===== src/rtl/lane_serializer_pkg.sv =====
// rtl/lane_serializer_pkg.sv - shared state encoding, default widths and clog2 helper
package lane_serializer_pkg;

  typedef enum logic {
    IDLE = 1'b0,
    SEND = 1'b1
  } state_t;

  localparam int DATA_W_DEF = 32;
  localparam int LANE_W_DEF = 8;

  function automatic int clog2(input int value);
    int result;
    result = 0;
    for (int i = 0; i < 31; i++) begin
      if ((1 << i) < value) result = i + 1;
    end
    return result;
  endfunction

endpackage


===== src/rtl/lane_serializer_if.sv =====
// rtl/lane_serializer_if.sv - word-in / lane-out handshake bundle
interface lane_serializer_if
  #(parameter int DATA_W = lane_serializer_pkg::DATA_W_DEF,
    parameter int LANE_W = lane_serializer_pkg::LANE_W_DEF);
  import lane_serializer_pkg::*;

  localparam int LANES = DATA_W / LANE_W;
  localparam int IDX_W = (clog2(LANES) > 1) ? clog2(LANES) : 1;

  logic              in_valid;
  logic              in_ready;
  logic [DATA_W-1:0] in_data;
  logic              in_rev;
  logic              in_msb_first;
  logic              out_valid;
  logic              out_ready;
  logic [LANE_W-1:0] out_lane;
  logic [IDX_W-1:0]  out_idx;
  logic              out_last;

  modport master (
    output in_valid, in_data, in_rev, in_msb_first, out_ready,
    input  in_ready, out_valid, out_lane, out_idx, out_last
  );

  modport slave (
    input  in_valid, in_data, in_rev, in_msb_first, out_ready,
    output in_ready, out_valid, out_lane, out_idx, out_last
  );

endinterface


===== src/rtl/lane_serializer_bit_reverse.sv =====
// rtl/lane_serializer_bit_reverse.sv - combinational bit-order reversal of a W-bit vector
module bit_reverse #(
  parameter int W = 8
) (
  input  logic [W-1:0] din,
  output logic [W-1:0] dout
);

  for (genvar k = 0; k < W; k++) begin : g_rev
    assign dout[k] = din[W-1-k];
  end

endmodule


===== src/rtl/lane_serializer.sv =====
// rtl/lane_serializer.sv - splits a word into lanes emitted one per cycle on a valid/ready stream
module lane_serializer
  import lane_serializer_pkg::*;
#(
  parameter int DATA_W = DATA_W_DEF,
  parameter int LANE_W = LANE_W_DEF
) (
  input logic              clk,
  input logic              reset,
  lane_serializer_if.slave bus
);

  localparam int LANES = DATA_W / LANE_W;
  localparam int IDX_W = (clog2(LANES) > 1) ? clog2(LANES) : 1;
  localparam logic [IDX_W-1:0] LAST_CNT = IDX_W'(LANES - 1);

  state_t            state_q, state_d;
  logic [IDX_W-1:0]  cnt_q, cnt_d;
  logic [DATA_W-1:0] word_q;
  logic              rev_q;
  logic              msb_q;

  logic [IDX_W-1:0]  idx;
  logic [LANE_W-1:0] lane_sel;
  logic [LANE_W-1:0] lane_rev;
  logic              last;
  logic              accept;
  logic              xfer;

  // Outputs decode only registered state, so in_data never reaches them combinationally.
  assign idx      = msb_q ? (LAST_CNT - cnt_q) : cnt_q;
  assign lane_sel = word_q[int'(idx) * LANE_W +: LANE_W];

  bit_reverse #(.W(LANE_W)) u_bit_reverse (
    .din  (lane_sel),
    .dout (lane_rev)
  );

  assign last          = (state_q == SEND) && (cnt_q == LAST_CNT);
  assign bus.out_valid = (state_q == SEND);
  assign bus.out_idx   = idx;
  assign bus.out_lane  = rev_q ? lane_rev : lane_sel;
  assign bus.out_last  = last;
  assign bus.in_ready  = (state_q == IDLE) || (last && bus.out_ready);

  assign accept = bus.in_valid && bus.in_ready;
  assign xfer   = bus.out_valid && bus.out_ready;

  always_comb begin
    state_d = state_q;
    cnt_d   = cnt_q;
    case (state_q)
      IDLE: begin
        if (accept) begin
          state_d = SEND;
          cnt_d   = '0;
        end
      end
      SEND: begin
        if (xfer) begin
          if (last) begin
            state_d = accept ? SEND : IDLE;
            cnt_d   = '0;
          end else begin
            cnt_d = cnt_q + 1'b1;
          end
        end
      end
      default: begin
        state_d = IDLE;
        cnt_d   = '0;
      end
    endcase
  end

  always_ff @(posedge clk) begin
    if (reset) begin
      state_q <= IDLE;
      cnt_q   <= '0;
      word_q  <= '0;
      rev_q   <= 1'b0;
      msb_q   <= 1'b0;
    end else begin
      state_q <= state_d;
      cnt_q   <= cnt_d;
      if (accept) begin
        word_q <= bus.in_data;
        rev_q  <= bus.in_rev;
        msb_q  <= bus.in_msb_first;
      end
    end
  end

endmodule


===== src/flat_wrapper.sv =====
// flat-port wrapper written by rule: the top's interface ports become plain ports
module lane_serializer_flat import lane_serializer_pkg::*;
#(
  parameter int DATA_W = DATA_W_DEF,
  parameter int LANE_W = LANE_W_DEF
)
  (clk, reset, bus_in_valid, bus_in_data, bus_in_rev, bus_in_msb_first, bus_out_ready, bus_in_ready, bus_out_valid, bus_out_lane, bus_out_idx, bus_out_last);
  lane_serializer_if #(.DATA_W(DATA_W), .LANE_W(LANE_W)) bus_i ();
  input logic clk;
  input logic reset;
  input wire logic [$bits(bus_i.in_valid)-1:0] bus_in_valid;
  input wire logic [$bits(bus_i.in_data)-1:0] bus_in_data;
  input wire logic [$bits(bus_i.in_rev)-1:0] bus_in_rev;
  input wire logic [$bits(bus_i.in_msb_first)-1:0] bus_in_msb_first;
  input wire logic [$bits(bus_i.out_ready)-1:0] bus_out_ready;
  output wire logic [$bits(bus_i.in_ready)-1:0] bus_in_ready;
  output wire logic [$bits(bus_i.out_valid)-1:0] bus_out_valid;
  output wire logic [$bits(bus_i.out_lane)-1:0] bus_out_lane;
  output wire logic [$bits(bus_i.out_idx)-1:0] bus_out_idx;
  output wire logic [$bits(bus_i.out_last)-1:0] bus_out_last;
  assign bus_i.in_valid = bus_in_valid;
  assign bus_i.in_data = bus_in_data;
  assign bus_i.in_rev = bus_in_rev;
  assign bus_i.in_msb_first = bus_in_msb_first;
  assign bus_i.out_ready = bus_out_ready;
  assign bus_in_ready = bus_i.in_ready;
  assign bus_out_valid = bus_i.out_valid;
  assign bus_out_lane = bus_i.out_lane;
  assign bus_out_idx = bus_i.out_idx;
  assign bus_out_last = bus_i.out_last;
  lane_serializer #(.DATA_W(DATA_W), .LANE_W(LANE_W)) u_core (.clk(clk), .reset(reset), .bus(bus_i));
endmodule

===== config.mk =====
export PLATFORM = ihp-sg13g2
export DESIGN_NAME = lane_serializer_flat
export DESIGN_NICKNAME = d
export VERILOG_FILES = /design/src/rtl/lane_serializer_pkg.sv /design/src/rtl/lane_serializer_if.sv /design/src/rtl/lane_serializer_bit_reverse.sv /design/src/rtl/lane_serializer.sv /design/src/flat_wrapper.sv
export SDC_FILE = /design/constraint.sdc
export NUM_CORES = 1
export LEC_CHECK = 0
export BUFFER_PORTS_ARGS = -buffer_cell sg13g2_buf_2
export CORE_MARGIN = 17
export CORE_UTILIZATION = 60
export CTS_CLUSTER_DIAMETER = 150
export DETAILED_ROUTE_END_ITERATION = 8
export PLACE_DENSITY = 0.88
export SKIP_CTS_REPAIR_TIMING = 1
export SLEW_MARGIN = 5
export SYNTH_ARGS = -nofsm -noshare
export SYNTH_HDL_FRONTEND = slang
export SYNTH_SLANG_ARGS = --single-unit

===== constraint.sdc =====
create_clock -name clk -period 1.7 [get_ports clk]
set_clock_uncertainty 0.15 [all_clocks]
set_input_delay 0.085 -clock clk [delete_from_list [all_inputs] [get_ports clk]]
set_output_delay 0.085 -clock clk [all_outputs]
set_load 0.01 [all_outputs]

# Yosys cells after proc, flatten, opt, wreduce, memory -nomap -nowiden
# Cells that the tools add are included.
op_classes:
  reduce_logical: 6
  n_eq_ne: 3
  shifts: 1
  n_div: 0
  n_bitwise: 1
  muxes: 10
  n_lt_le_gt_ge: 0
  addsub: 2
  mul: 0
op_table:
  columns: ["cell", "n"]
  rows:
  - ["variable part select 32 x 6 -> 8 bit", 1]
  - ["2-to-1 mux 2 bit", 4]
  - ["2-to-1 mux 8 bit", 1]
  - ["logical AND 1 bit", 4]
  - ["one-hot mux 2 bit (2 select lines)", 1]
  - ["2-to-1 mux 1 bit", 3]
  - ["adder 2 x 1 -> 2 bit (second input constant)", 1]
  - ["equality test 2 bit (second input constant)", 1]
  - ["inequality test 2 x 1 -> 1 bit (second input constant)", 1]
  - ["inequality test 2 bit (second input constant)", 1]
  - ["one-hot mux 1 bit (2 select lines)", 1]
  - ["AND reduction 2 bit", 1]
  - ["subtractor 2 bit (first input constant)", 1]
  - ["logical OR 1 bit", 1]
  - ["NOT 1 bit", 1]
word_totals:
  mem_bits_ro: 0
  memories: 0
  in_bits: 38
  latchBits: 0
  reg_bits: 37
  ramBits: 0

# Logic depth before layout (Yosys ltp)
# Gate-level depths: netlist of run 1.
depth:
  ltp_word: 9
  ltp_mapped: 7
  ltp_nobuf: 4

# Modules after synthesis
# A second synthesis of run 1 with hierarchy kept.
unflattened:
  cells_unflattened: 302
  area_unflattened_um2: 4660.5
modules_own_cells:
  columns: ["module", "area_each_um2", "seq_area_each_um2", "cells_each", "n_inst"]
  rows:
  - ["lane_serializer", 4602.5, 1812.6, 294, 1]
  - ["bit_reverse", 58.1, 0.0, 8, 1]

# Worst setup path after synthesis of run 1
# No wires, ideal clock.
synth_timing:
  kind: "register -> register"
  start: "register u_core.cnt_q[0]"
  end: "register u_core.word_q[16]"
  n_path_buf: 2
  t_required_ns: 1.422
  path_slack_ns: 0.567
  stages_incl_launch_ff: 7
  arrival_ns: 0.855
  cell_sequence: "dfrbpq_1 -> buf_16 -> nand3_1 -> a21oi_2 -> buf_8 -> nand2_2 -> a21oi_2"
synth_via:
  elab_chain_cells: 5
synth_rtl:
  columns: ["element", "line", "rtl"]
  rows:
  - ["start, declared", "lane_serializer.sv:18", "logic [IDX_W-1:0] cnt_q, cnt_d;"]
  - ["start signal, assigned", "lane_serializer.sv:85", "cnt_q <= cnt_d;"]
  - ["equality test 2 bit", "lane_serializer.sv:39", "assign last = (state_q == SEND) && (cnt_q == LAST_CNT);"]
  - ["logical AND 1 bit", "lane_serializer.sv:39", null]
  - ["logical AND 1 bit", "lane_serializer.sv:44", "assign bus.in_ready = (state_q == IDLE) || (last && bus.out_ready);"]
  - ["logical OR 1 bit", "lane_serializer.sv:44", null]
  - ["logical AND 1 bit", "lane_serializer.sv:46", "assign accept = bus.in_valid && bus.in_ready;"]
  - ["end signal, assigned", "lane_serializer.sv:87", "word_q <= bus.in_data;"]
  - ["end, declared", "lane_serializer.sv:19", "logic [DATA_W-1:0] word_q;"]
# Every way passes these cells.
# A chain may end at the register's enable or synchronous reset.

# Worst setup path in the final report of run 1
layout_timing:
  start: "register u_core.cnt_q[0]"
  end: "register u_core.word_q[17]"
# The elaborated chain is that of the path after synthesis.

==> results of run 1 <==
sequential cells by signal, summed over array words and instances, names as in the netlist:
signal	cells
u_core.word_q	32
u_core.cnt_q	2
u_core.bus.out_valid	1
u_core.msb_q	1
u_core.rev_q	1
area by class of cell:
class	instances	area, um^2
clock buffer	9	131
clock inverter	3	16.3
fill	278	1120
inverter	3	16.3
multi-input combinational	231	2410
sequential	37	1810
tie	37	269
timing repair buffer	128	1410
cell families (layout without fill, tap and decap cells):
group                  after synthesis  count (layout)
multiplexers                        12              12
flip-flops                          37              37
buffers and inverters               27             143
AND/OR/NAND/NOR                    152             152
XOR/XNOR                             1               1
AO/OA/AOI/OAI                       66              66
other                                1              37
stage by stage:
stage / setup slack [ns] / TNS, ns / util / cells / instance area, um^2
after global placement: 0.388 / 0 / 0.733 / 397 / 5270
after floorplan: 0.567 / 0 / - / 332 / 4810
final: 0.0911 / 0 / 0.844 / 448 / 6060
after global routing: -0.00798 / -0.00798 / 0.844 / 448 / 6060
after detailed placement: 0.326 / 0 / 0.733 / 397 / 5270
after CTS: 0.0650 / 0 / 0.754 / 409 / 5420
per-layer routing:
layer,vias to the layer above,part of all wire,track usage,routed length (um)
Metal2,1113,0.52,0.239,5130
Metal5,-,0.00030,0,3
Metal1,1287,-,-,-
Metal4,2,0.096,0.00388,949
Metal3,125,0.39,0.122,3840
worst max-delay path by stage:
stage               depth (start not counted)                         start                              to  slack, ns
finish                                      6  u_core.cnt_q[0]$_SDFFE_PP0P_  u_core.word_q[17]$_SDFFE_PP0P_       0.09
global route                                6  u_core.cnt_q[0]$_SDFFE_PP0P_                 bus_out_lane[5]     -0.008
CTS                                         8  u_core.cnt_q[1]$_SDFFE_PP0P_                 bus_out_lane[2]       0.07
detailed placement                          8  u_core.cnt_q[1]$_SDFFE_PP0P_                 bus_out_lane[2]       0.33
global placement                            8  u_core.cnt_q[1]$_SDFFE_PP0P_                 bus_out_lane[0]       0.39
floorplan                                   6  u_core.cnt_q[0]$_SDFFE_PP0P_  u_core.word_q[16]$_SDFFE_PP0P_       0.57
report_power, final:
part	switching [mW]	total [mW]	internal (mW)
Combinational	0.163	0.341	0.178
Clock	0.202	0.401	0.199
Sequential	0.0259	1.26	1.23
Total	0.392	2.00	1.61
cell usage after synthesis:
library cell,number
nand2b_1,4
and3_1,1
buf_1,13
nand2_1,43
nand4_1,5
a21o_1,1
xor2_1,1
buf_8,4
nor2b_1,24
o21ai_1,18
or3_1,4
dfrbpq_1,37
a22oi_1,8
buf_16,1
nor2_1,27
nand3_1,1
nand3b_1,1
inv_1,3
buf_2,2
a21oi_1,8
and2_1,1
a21oi_2,31
nor2b_2,2
or2_1,1
mux2_1,12
tiehi,1
nand2_2,30
and4_1,8
buf_4,4
tightest hold or removal path: cells and delay by family:
family / cells / cell delay [ns]
AO/OA/AOI/OAI: 2 / 0.16
buffers and inverters: 1 / 0.07
AND/OR/NAND/NOR: 1 / 0.04
==> flow_metrics.env, run 1 <==
export IMPL_final_common_cell="buf_2"
export IMPL_cts_max_path_buffers=2
export IMPL_critPathMaxStageDelay_ns=0.37
export IMPL_r2r_end="u_core.word_q[17]$_SDFFE_PP0P_"
export IMPL_cts_made_buffers=9
export IMPL_grt_use_total=0.0877
export IMPL_hold_viol_final=0
export IMPL_num_io_pins=51
export IMPL_ir_worst_vdd_v=0.00495
export IMPL_syn_inst=296
export IMPL_clock_sinks=37
export IMPL_first_pass_iters=5
export IMPL_cp_cell_sequence="nand3_1, a21oi_2, buf_1, nand2_2, a21oi_2, dlygate4sd3_1"
export IMPL_antenna_found_initial=0
export IMPL_synth_area_top_cells="dfrbpq_1, a21oi_2, nand2_2"
export IMPL_timing_slew_headroom=0.862
export IMPL_cpMaxStageDelayCell="dlygate4sd3_1"
export IMPL_hold_class="input pin to register"
export IMPL_reg2reg_slack_ns=0.09
export IMPL_cp_end_kind="register"
export IMPL_crit_buf_inv=2
export IMPL_die_width_um=121
export IMPL_port_buffer_count=50
export IMPL_grt_pass1_wl_um=14100
export IMPL_clk_pin_slew_worst_paths_ns=0.04
export IMPL_grt_pass1_vias=2299
export IMPL_leakage_nw=116
export IMPL_crit_top_cell="a21oi_2"
export IMPL_yosys_area_share_simple=0.305
export IMPL_crit_family="buffers and inverters"
export IMPL_period_needed_ns=1.61
export IMPL_taps=0
export IMPL_synth_compound_area_share=0.173
export IMPL_holdCritStartpoint="bus_out_ready"
export IMPL_dp_hpwl_um=7120
export IMPL_fmax_mhz=622
export IMPL_status="finished clean"
export IMPL_mostFrequentLayoutCells="buf_2, nand2_1, dlygate4sd3_1"
export IMPL_whs_path_depth=4
export IMPL_min_delay_worst_endpoint="u_core.cnt_q[0]$_SDFFE_PP0P_"
export IMPL_via_count=2527
export IMPL_globalRouteOverflowTotal=0
export IMPL_post_route_period_util=0.946
export IMPL_synth_xor_area_frac=0.00319
export IMPL_grt_max_degree=9
export IMPL_drive_gt1_frac=0.295
export IMPL_critPathKind="register to register"
export IMPL_startpoint_type="register"
export IMPL_fp_dieArea_mm2=0.0147
export IMPL_synth_distinct_cells=29
export IMPL_core_mm2=0.00719
export IMPL_synth_top_area_frac=0.398
export IMPL_drtIter0Drc=174
export IMPL_hold_ws_ns=0.0237
export IMPL_antenna_cells=0
export IMPL_synth_mux_area_frac=0.0478
export IMPL_fin_nets=485
export IMPL_num_rows=22
export IMPL_synth_comb_area_leader="simple AND/OR/NAND/NOR gates"
export IMPL_yosys_area_top_type="dfrbpq_1"
export IMPL_critPathArrivalTime_ns=1.57
export IMPL_ant_nets=0
export IMPL_clk_latency_ns=0.23
export IMPL_cts_tree="done"
export IMPL_start_util=0.634
export IMPL_timing_rr_start="u_core.cnt_q[0]$_SDFFE_PP0P_"
export IMPL_vias_per_cell=5.64
export IMPL_worstPathRequired_ns=1.66
export IMPL_ys_seq_area_frac=0.398
export IMPL_drc=0
export IMPL_wirelength_um=9920
export IMPL_synth_area_per_cell_um2=15.4
export IMPL_p_per_area_mw_per_mm2=330
export IMPL_r2r_cells=6
export IMPL_ys_seq_elements=37
export IMPL_finalPower_mw=2.00
export IMPL_clockRootBuffer="buf_4"
export IMPL_gp_congestion=0.484
export IMPL_tightest_slew_ns=0.346
export IMPL_areaGrowthSynthToFinish_pct=33.2
export IMPL_drv_cap=0
export IMPL_worstPathMaxFanout=6
export IMPL_setup_viol=0
export IMPL_synth_area_mm2=0.00455
export IMPL_cts_max_level=3
export IMPL_drv_fanout=0
export IMPL_die_y_um=121
export IMPL_wl_per_cell_um=22.1
export IMPL_ys_warn_count=1
export IMPL_drv_slew=0
(Power assumes the default switching activity.)
==> run 2: changes to the inputs <==
--- a/config.mk
+++ b/config.mk
@@ -5,9 +5,10 @@
 export SDC_FILE = /design/constraint.sdc
 export NUM_CORES = 1
 export LEC_CHECK = 0
+export ABC_AREA = 1
 export BUFFER_PORTS_ARGS = -buffer_cell sg13g2_buf_2
 export CORE_MARGIN = 17
-export CORE_UTILIZATION = 60
+export CORE_UTILIZATION = 58
 export CTS_CLUSTER_DIAMETER = 150
 export DETAILED_ROUTE_END_ITERATION = 8
 export PLACE_DENSITY = 0.88
==> run 2 against run 1 <==
  * Synthesized cell count fell by 14%
  * Global-route usage fell by 0.37 points
  * Sequential cell count did not move
  * Count of clock-buffer cells in the layout did not move
  * Clock power barely moved
  * Setup slack improved by 0.046 ns
  * Critical path depth did not move
  * Fmax rose by 3.0%
  * Cell area fell by 16%
  * Combinational power rose by 8.2%
  * Largest power group unchanged
  * Highest routed layer unchanged
==> flow_metrics.env, run 2 <==
export IMPL_grt_use_total=0.0840
export IMPL_stdcell_count=397
export IMPL_worstPathRequired_ns=1.46
export IMPL_ys_warn_count=1
export IMPL_ir_worst_vdd_v=0.00490
export IMPL_drtIter0Drc=174
export IMPL_synth_most_common_cell="nor2_1"
export IMPL_dp_cells=348
export IMPL_rsz0062_at_grt="no"
export IMPL_antenna_cells=0
export IMPL_synth_distinct_cells=18
export IMPL_grt_pass1_wl_um=11800
export IMPL_final_util=0.857
export IMPL_switching_share=0.208
export IMPL_critPathArrivalTime_ns=1.33
export IMPL_regMostFlops="u_core.word_q"
export IMPL_critPathMaxStageDelay_ns=0.32
export IMPL_top_regs="u_core.word_q (32), u_core.cnt_q (2)"
export IMPL_timing_slew_headroom=0.869
export IMPL_drc=0
export IMPL_place_ws_ns=0.346
export IMPL_cp_cell_sequence="xor2_1, buf_1, nand3_1, nand3_1, nand2_1, buf_2"
export IMPL_die_y_um=113
export IMPL_core_mm2=0.00595
export IMPL_crit_buf_inv=2
export IMPL_clockRootBuffer="buf_4"
export IMPL_cts_max_level=3
export IMPL_setup_viol=0
export IMPL_synth_mux_area_frac=0
export IMPL_clk_latency_ns=0.22
export IMPL_wl_per_cell_um=22.2
export IMPL_finalPower_mw=2.05
export IMPL_largest_reg_flops=32
export IMPL_taps=0
export IMPL_globalRouteOverflowTotal=0
export IMPL_via_count=2211
export IMPL_placed_cell_area_mm2=0.00435
export IMPL_post_route_period_util=0.919
export IMPL_synth_top_flop_cell="dfrbpq_1"
export IMPL_status="finished clean"
export IMPL_layout_setup_ws_ns=0.137
export IMPL_cpMaxStageDelayCell="xor2_1"
export IMPL_vias_per_cell=5.57
export IMPL_first_pass_iters=4
export IMPL_stdcell_area_mm2=0.00510
export IMPL_synth_compound_area_share=0.0185
export IMPL_fp_dieArea_mm2=0.0128
export IMPL_crit_family="XOR/XNOR gates"
export IMPL_wl_metal4_um=724
export IMPL_p_clk_frac=0.194
export IMPL_synth_comb_area_leader="simple AND/OR/NAND/NOR gates"
export IMPL_syn_inst=254
export IMPL_mostFrequentLayoutCells="nor2_1, buf_2, nand3_1"
export IMPL_startpoint_type="register"
export IMPL_setup_tns_final_ns=0
export IMPL_period_needed_ns=1.56
export IMPL_drive_gt1_frac=0.169
export IMPL_synth_area_top_cells="dfrbpq_1, nor2_1, nand3_1"
export IMPL_p_seq_frac=0.627
export IMPL_fmax_mhz=640
export IMPL_antenna_found_initial=0
export IMPL_hold_class="register to register"
export IMPL_yosys_top_cells_count="nor2_1, nand3_1, dfrbpq_1, nor3_1, nand2_1"
export IMPL_synth_area_mm2=0.00363
export IMPL_cp_end_kind="primary output"
export IMPL_p_per_area_mw_per_mm2=403
export IMPL_wl_metal2_um=4730
export IMPL_drv_cap=0
export IMPL_tightest_slew_ns=0.328
export IMPL_synth_area_per_cell_um2=14.3
export IMPL_clk_pin_slew_worst_paths_ns=0.04
export IMPL_final_common_cell="nor2_1"
export IMPL_crit_top_cell="nand3_1"
export IMPL_clock_sinks=37
export IMPL_num_rows=20
export IMPL_power_internal_mw=1.63
export IMPL_num_io_pins=51
export IMPL_port_buffer_count=50
export IMPL_power_switching_mw=0.427
export IMPL_dp_hpwl_um=6030
export IMPL_cts_tree="done"
export IMPL_critPathKind="register to primary output"
export IMPL_hold_ws_ns=0.162
export IMPL_start_util=0.610
export IMPL_ys_seq_elements=37
export IMPL_cts_max_path_buffers=2
export IMPL_drv_slew=0
export IMPL_yosys_area_share_simple=0.412
export IMPL_fin_nets=434
export IMPL_dr_wl_metal3_um=3340
export IMPL_power_frac_comb=0.180
export IMPL_synth_top_area_frac=0.499
export IMPL_grt_pass1_vias=1956
export IMPL_cts_made_buffers=9
export IMPL_grt_max_degree=9
export IMPL_topRoutingLayerUsed="Metal5"
export IMPL_leakage_nw=92.0
export IMPL_wirelength_um=8800
export IMPL_yosys_area_top_type="dfrbpq_1"
export IMPL_areaGrowthSynthToFinish_pct=40.5
export IMPL_drv_fanout=0
export IMPL_gp_congestion=0.492
export IMPL_die_width_um=113
export IMPL_ys_seq_area_frac=0.499
export IMPL_worstPathMaxFanout=6
export IMPL_hold_viol_final=0
export IMPL_synth_xor_area_frac=0.00400
export IMPL_ant_nets=0
==> run 2: final cells by class <==
cell class,count,area [um^2]
Clock buffer,9,131
Timing Repair Buffer,110,1230
Clock inverter,3,16.3
Fill cell,217,851
Multi-Input combinational cell,191,1580
Sequential cell,37,1810
Inverter,10,67.1
Tie cell,37,269
==> run 2: worst reg2reg max path, delay by kind of cell (launching register included) <==
kind	cells	stage delay [ns]
buf+inv	3	0.43
compound gates	1	0.13
simple gates	3	0.36
flops	1	0.24
==> run 2: path summary, 6_finish.rpt <==
kind | start | end | slack (ns) | cells after the start
worst min-delay path | u_core.word_q[19]$_SDFFE_PP0P_ | u_core.word_q[19]$_SDFFE_PP0P_ | 0.16 | 2
worst max register to register | u_core.cnt_q[0]$_SDFFE_PP0P_ | u_core.word_q[0]$_SDFFE_PP0P_ | 0.27 | 7
worst max-delay path | u_core.msb_q$_SDFFE_PP0P_ | bus_out_lane[7] | 0.14 | 6
worst min register to register | u_core.word_q[19]$_SDFFE_PP0P_ | u_core.word_q[19]$_SDFFE_PP0P_ | 0.16 | 2
==> run 2: metal layers <==
metal	vias up	GRT usage
Metal1	1116	-
Metal2	969	0.230
Metal3	124	0.119
Metal4	2	0.00151
Metal5	-	0
==> run 2: power groups by stage <==
stage / clock network (mW) / logic, mW / registers (mW)
global placement: 0 / 0.293 / 1.30
global route: 0.441 / 0.407 / 1.29
floorplan: 0 / 0.196 / 1.29
CTS: 0.397 / 0.305 / 1.29
finish: 0.398 / 0.369 / 1.29
detailed placement: 0 / 0.303 / 1.30
==> run 2: cells by family after synthesis <==
group           after synthesis
xor+xnor                      1
flops                        37
buf+inv                      25
simple gates                183
compound gates                7
other cells                   1
